### config.mk
export PLATFORM = asap7
export DESIGN_NAME = rgb2gray_frame_ctrl
export DESIGN_NICKNAME = d
export VERILOG_FILES = /design/src/rtl/img_pkg.sv /design/src/rtl/rgb2gray_pixel.sv /design/src/rtl/rgb2gray_frame_ctrl.sv
export SDC_FILE = /design/constraint.sdc
export NUM_CORES = 1
export LEC_CHECK = 0
export BUFFER_PORTS_ARGS = -buffer_cell BUFx2_ASAP7_75t_R
export CAP_MARGIN = 20
export CORE_MARGIN = 1
export CORE_UTILIZATION = 55
export CORNER = TC
export DETAILED_ROUTE_END_ITERATION = 6
export PLACE_DENSITY = 0.78
export SKIP_CTS_REPAIR_TIMING = 1
export SLEW_MARGIN = 0
export SYNTH_ARGS = -nofsm -noshare
export SYNTH_HDL_FRONTEND = slang
export SYNTH_SLANG_ARGS = --single-unit
### constraint.sdc
# times in ps, capacitances in fF
create_clock -name clock -period 1713 [get_ports clock]
set_clock_uncertainty 5 [all_clocks]
set_input_delay 85.65 -clock clock [delete_from_list [all_inputs] [get_ports clock]]
set_output_delay 85.65 -clock clock [all_outputs]
set_load 2 [all_outputs]
### src/rtl/img_pkg.sv
// Shared image geometry, RGB field layout, luma weights and frame-sequencer
// state encoding for the grayscale conversion path.
package img_pkg;

  localparam int IMG_WIDTH  = 220;
  localparam int IMG_HEIGHT = 220;
  localparam int N_PIXELS   = IMG_WIDTH * IMG_HEIGHT;

  localparam int R_MSB = 23;
  localparam int R_LSB = 16;
  localparam int G_MSB = 15;
  localparam int G_LSB = 8;
  localparam int B_MSB = 7;
  localparam int B_LSB = 0;

  // Weights total 256, so luma is simply the top byte of the weighted sum.
  localparam logic [15:0] COEF_R = 16'd77;
  localparam logic [15:0] COEF_G = 16'd150;
  localparam logic [15:0] COEF_B = 16'd29;

  typedef enum logic [1:0] {
    IDLE,
    RUN,
    DRAIN,
    DONE
  } state_t;

endpackage

### src/rtl/rgb2gray_pixel.sv
// One RGB word in, registered 8-bit luma out; the enable lets a caller
// freeze the result (pause), and the block is shared with the live-video path.
module rgb2gray_pixel
  import img_pkg::*;
(
  input  logic        clock,
  input  logic        reset,
  input  logic        en,
  input  logic [23:0] rgb,
  output logic [7:0]  gray
);

  logic [15:0] sum;

  // The 16-bit sum peaks at 65280, so truncating to the top byte never overflows.
  assign sum = COEF_R * {8'd0, rgb[R_MSB:R_LSB]}
             + COEF_G * {8'd0, rgb[G_MSB:G_LSB]}
             + COEF_B * {8'd0, rgb[B_MSB:B_LSB]};

  always_ff @(posedge clock) begin
    if (reset) begin
      gray <= '0;
    end else if (en) begin
      gray <= sum[15:8];
    end
  end

endmodule

### src/rtl/rgb2gray_frame_ctrl.sv
// Frame sequencer: streams every RGB pixel out of the source BRAM, converts it
// to gray and writes it to the destination BRAM, one pixel per unpaused cycle.
module rgb2gray_frame_ctrl
  import img_pkg::*;
#(
  parameter int IMG_WIDTH  = img_pkg::IMG_WIDTH,
  parameter int IMG_HEIGHT = img_pkg::IMG_HEIGHT,
  parameter int ADDR_BITS  = 16,
  parameter int RGB_WIDTH  = 24,
  parameter int GRAY_WIDTH = 8
) (
  input  logic                  clock,
  input  logic                  reset,
  input  logic                  start,
  input  logic                  pause,
  output logic                  busy,
  output logic                  done,
  output logic                  src_en,
  output logic [ADDR_BITS-1:0]  src_addr,
  input  logic [RGB_WIDTH-1:0]  src_rdata,
  output logic                  dst_en,
  output logic                  dst_we,
  output logic [ADDR_BITS-1:0]  dst_addr,
  output logic [GRAY_WIDTH-1:0] dst_wdata
);

  localparam int N = IMG_WIDTH * IMG_HEIGHT;
  localparam logic [ADDR_BITS-1:0] LAST_ADDR = ADDR_BITS'(N - 1);

  state_t               state;
  logic                 src_act;
  logic                 b_valid;
  logic [ADDR_BITS-1:0] b_addr;
  logic                 c_valid;

  // Pause and reset drop the BRAM strobes in the same cycle so a borrowed or
  // aborted frame never sees a stray access.
  assign src_en = src_act & ~pause & ~reset;
  assign dst_en = c_valid & ~pause & ~reset;
  assign dst_we = dst_en;

  rgb2gray_pixel u_pixel (
    .clock (clock),
    .reset (reset),
    .en    (b_valid & ~pause),
    .rgb   (src_rdata),
    .gray  (dst_wdata)
  );

  // Stage A issues the read, stage B sees BRAM data, stage C writes gray.
  always_ff @(posedge clock) begin
    if (reset) begin
      state    <= IDLE;
      busy     <= 1'b0;
      done     <= 1'b0;
      src_act  <= 1'b0;
      src_addr <= '0;
      b_valid  <= 1'b0;
      b_addr   <= '0;
      c_valid  <= 1'b0;
      dst_addr <= '0;
    end else begin
      done <= 1'b0;
      case (state)
        IDLE: begin
          if (start) begin
            state    <= RUN;
            busy     <= 1'b1;
            src_act  <= 1'b1;
            src_addr <= '0;
          end
        end
        RUN, DRAIN: begin
          if (!pause) begin
            b_valid  <= src_act;
            b_addr   <= src_addr;
            c_valid  <= b_valid;
            dst_addr <= b_addr;
            if (state == RUN) begin
              if (src_addr == LAST_ADDR) begin
                src_act <= 1'b0;
                state   <= DRAIN;
              end else begin
                src_addr <= src_addr + ADDR_BITS'(1);
              end
            end else if (!b_valid) begin
              // Stage C is doing the final write this cycle.
              state <= DONE;
              busy  <= 1'b0;
              done  <= 1'b1;
            end
          end
        end
        DONE: begin
          state <= IDLE;
        end
        default: begin
          state <= IDLE;
        end
      endcase
    end
  end

endmodule
==> results.txt <==
The class of the most critical setup path is in2reg. In the post-synthesis netlist, the biggest area contributors are DFFHQNx1, FAx1, XNOR2x2, OA211x2, NAND2x1. The synthesized netlist contains 41 unique library cells. The maximum clock path buffer count came out at 2. The detailed router put a total of 497 um of wire on M2. The initial core utilization was 56.8%; the clock net sink count was 63.

The number of H-tree branching levels came out at 3. The number of standard-cell rows in the floorplan came out at 43. The floorplan step set the die width to 13.9 um.

The run gives 0 as the number of hold violations in the final report. The max-capacitance violation count came out at 0. The M3 routed wirelength was 640 um; the count of inserted antenna diode cells was 0. In this run the remaining antenna-violating nets after routing total 0. The logs give 23.4% for the headroom to the max-slew limit and 0.567 for the final RePlAce weighted congestion.

Total negative slack for setup checks: 0 ps. The kind of launch point of the worst setup path is a primary input. The library cells used most frequently in the layout, excluding fill and tap cells, are INVx1, BUFx2, DFFHQNx1.

The synthesis-to-finish area growth was 9.83%; the post-route minimum period was 935 ps. TritonCTS built the clock tree. Summing all multi-input logic gate instances after layout gives 52.6 um2. In the finished design, the share of the clock period the worst path needs comes to 54.6%. Counting the buffers created by CTS gives 9. For this run, the post-layout net count is 756. Derived from the worst setup path, the maximum achievable clock frequency is 1070 MHz.

Endpoint class of the critical path: a register. Summed over its instances, the top area cell type makes up 23.5% of the synthesized netlist area. The power per unit of standard cell area was 4260 mW/mm2.

After detailed routing, the average wire length per cell comes to 1.67 um. The library cell used most frequently in the layout, excluding fill and tap cells, is INVx1. The worst-path maximum fanout is 11. The synthesized design contains 63 register bits. The number of vias per cell is 6.74. For this design the top-level I/O count stands at 73.

Entering global routing, the biggest net connects 46 pins. CTS root buffer: BUFx4. The number of setup violations in the final report is 0.

Dividing the synthesized area by the synthesized cell count gives 0.127 um2. The fraction of layout cells with a size suffix above 1 is 42.4%, and the number of port buffers is 72. The count of cells in the finished layout, fillers not included, comes to 766.

The first global-routing pass estimated 2160 um of wire. The number of violations reported at the end of detailed-routing iteration 0 was 66; the cell count after synthesis was 619. Across all layers, the routed design uses 5164 vias.

Setup repair after global routing left no endpoint under its margin. The number of search-and-repair iterations in the first detailed-routing pass came out at 4. After detailed routing, the number of remaining DRC violations is 0. For this run the aggregate overflow at the end of global routing stands at 0. The net count after synthesis came out at 700. For the area of the mapped netlist, the log shows 78.3 um2.

Of the synthesized area, sequential elements account for 23.5%. The global-route usage over all layers came out at 8.24%. For the pin with the worst max-slew slack, the measured transition is 245 ps. The leakage power total is 68.3 nW, and the clock transition at the registers of the reported paths is 22 ps. Number of synthesis warnings: 1. At the worst endpoint, the arrival time is 978 ps. At the worst endpoint, the required time is 1756 ps. The sum of routed wire length over all layers is 1280 um, and the M4 layer wire length in the routed design is 100 um. The instance count after placement with tap cells included is 750, and the clock latency at the later pin of the worst-skew pair is 62 ps. Summed over all instances, the cell type with the most area after synthesis is DFFHQNx1. The number of global-route vias before repair is 4938, and the overall die area is 194 um2. Summed over all nets, the half-perimeter wirelength after detailed placement is 1070 um. The number of filler instances in the final layout was 725; the height of the die was 13.9 um. In this run the standard cell core region covers 138 um2.

The worst hold path belongs to the class in2reg. The worst-case IR drop observed on VDD is 3250 uV. The flow ran to the end, and the final reports show no timing, DRC or antenna violations. Number of pins with negative max-slew slack in the final report: 0. The sequential cells in the finished layout cover a total of 18.4 um2.
-- cells by family (layout without fill, tap and decap cells) --
kind of cell    count (synthesis)  count (layout)  synth area share [%]
simple gates                  165             165                  19.1
buf+inv                       142             203                  9.38
compound gates                102             102                  15.4
xor+xnor                       81              81                  16.7
fa+ha+maj                      66              66                  16.0
flops                          63              63                  23.5
-- per-stage QoR --
stage,power [mW],instance area [um2],hold WS [ps],utilization [%],setup WS (ps)
final,0.366,86.0,57.7,62.4,778
after global routing,0.383,86.0,56.6,62.4,740
after CTS,0.368,86.0,55.6,62.4,782
after detailed placement,0.330,83.9,60.9,60.8,711
after global placement,0.326,83.9,60.8,60.8,739
after floorplan,0.310,78.3,58.6,-,796
-- sequential cells by signal, indices dropped and copies added, names as in the netlist --
signal / count
b_valid: 1
state: 2
busy: 1
c_valid: 1
done: 1
src_addr: 16
u_pixel.gray: 8
src_act: 1
dst_addr: 16
b_addr: 16
-- routing by layer --
layer  part of all wire, %  track usage, %  vias up
M4                     7.8            1.97       47
M7                       0               0        -
M1                       -               -     1966
M5                     3.4            2.48        0
M2                      39            19.3     2886
M3                      50            16.4      265
M6                       0               0        0
-- synthesized netlist by cell type (all sizes together) --
| cell type | n |
|---|---|
| AND4 | 3 |
| NOR2 | 15 |
| OA21 | 8 |
| AO211 | 1 |
| AO31 | 2 |
| OR5 | 2 |
| FA | 53 |
| AOI21 | 6 |
| MAJ | 13 |
| XOR2 | 26 |
| OR4 | 4 |
| OR3 | 13 |
| AOI211 | 3 |
| AND2 | 30 |
| OAI21 | 9 |
| OR2 | 11 |
| AO32 | 4 |
| BUF | 29 |
| NAND3 | 1 |
| DFFHQN | 63 |
| AO21 | 16 |
| XNOR2 | 55 |
| INV | 113 |
| OA211 | 47 |
| NAND2 | 57 |
| OA22 | 2 |
| AND3 | 28 |
| NOR3 | 1 |
| AO221 | 2 |
| AOI22 | 2 |
-- path summary, 6_finish.rpt --
check	depth (start not counted)	start	slack, ps	to
hold reg to reg	2	busy	61	busy
setup / recovery	21	src_rdata[13]	778	u_pixel.gray[4]
hold / removal	3	reset	58	done
setup reg to reg	10	src_addr[6]	1293	src_addr[13]
-- where the power goes --
part,switching (mW),internal (mW),total (mW)
Combinational,0.128,0.152,0.279
Sequential,0.00148,0.0466,0.0481
Clock,0.0164,0.0223,0.0387
Total,0.145,0.221,0.366
-- cell type report --
cell class | count | area share, %
clock buffer | 14 | 2.27
clock inverter | 2 | 0.220
inverter | 113 | 5.78
multi-input combinational | 414 | 61.1
sequential | 63 | 21.4
tap | 86 | 2.92
timing repair buffer | 74 | 6.31
-- worst max-delay path: stages --
cell and delay [ps]:
BUFx2 29, INVx1 37, FAx1 100, AND3x1 36, INVx1 15, FAx1 54
INVx1 18, FAx1 68, INVx1 19, FAx1 58, FAx1 53, INVx1 19
FAx1 44, INVx1 19, FAx1 93, OA211x2 65, AO221x2 45, MAJx2 34
MAJx2 29, XOR2x2 33, OA21x2 20
Power figures use the tool's default switching activity.
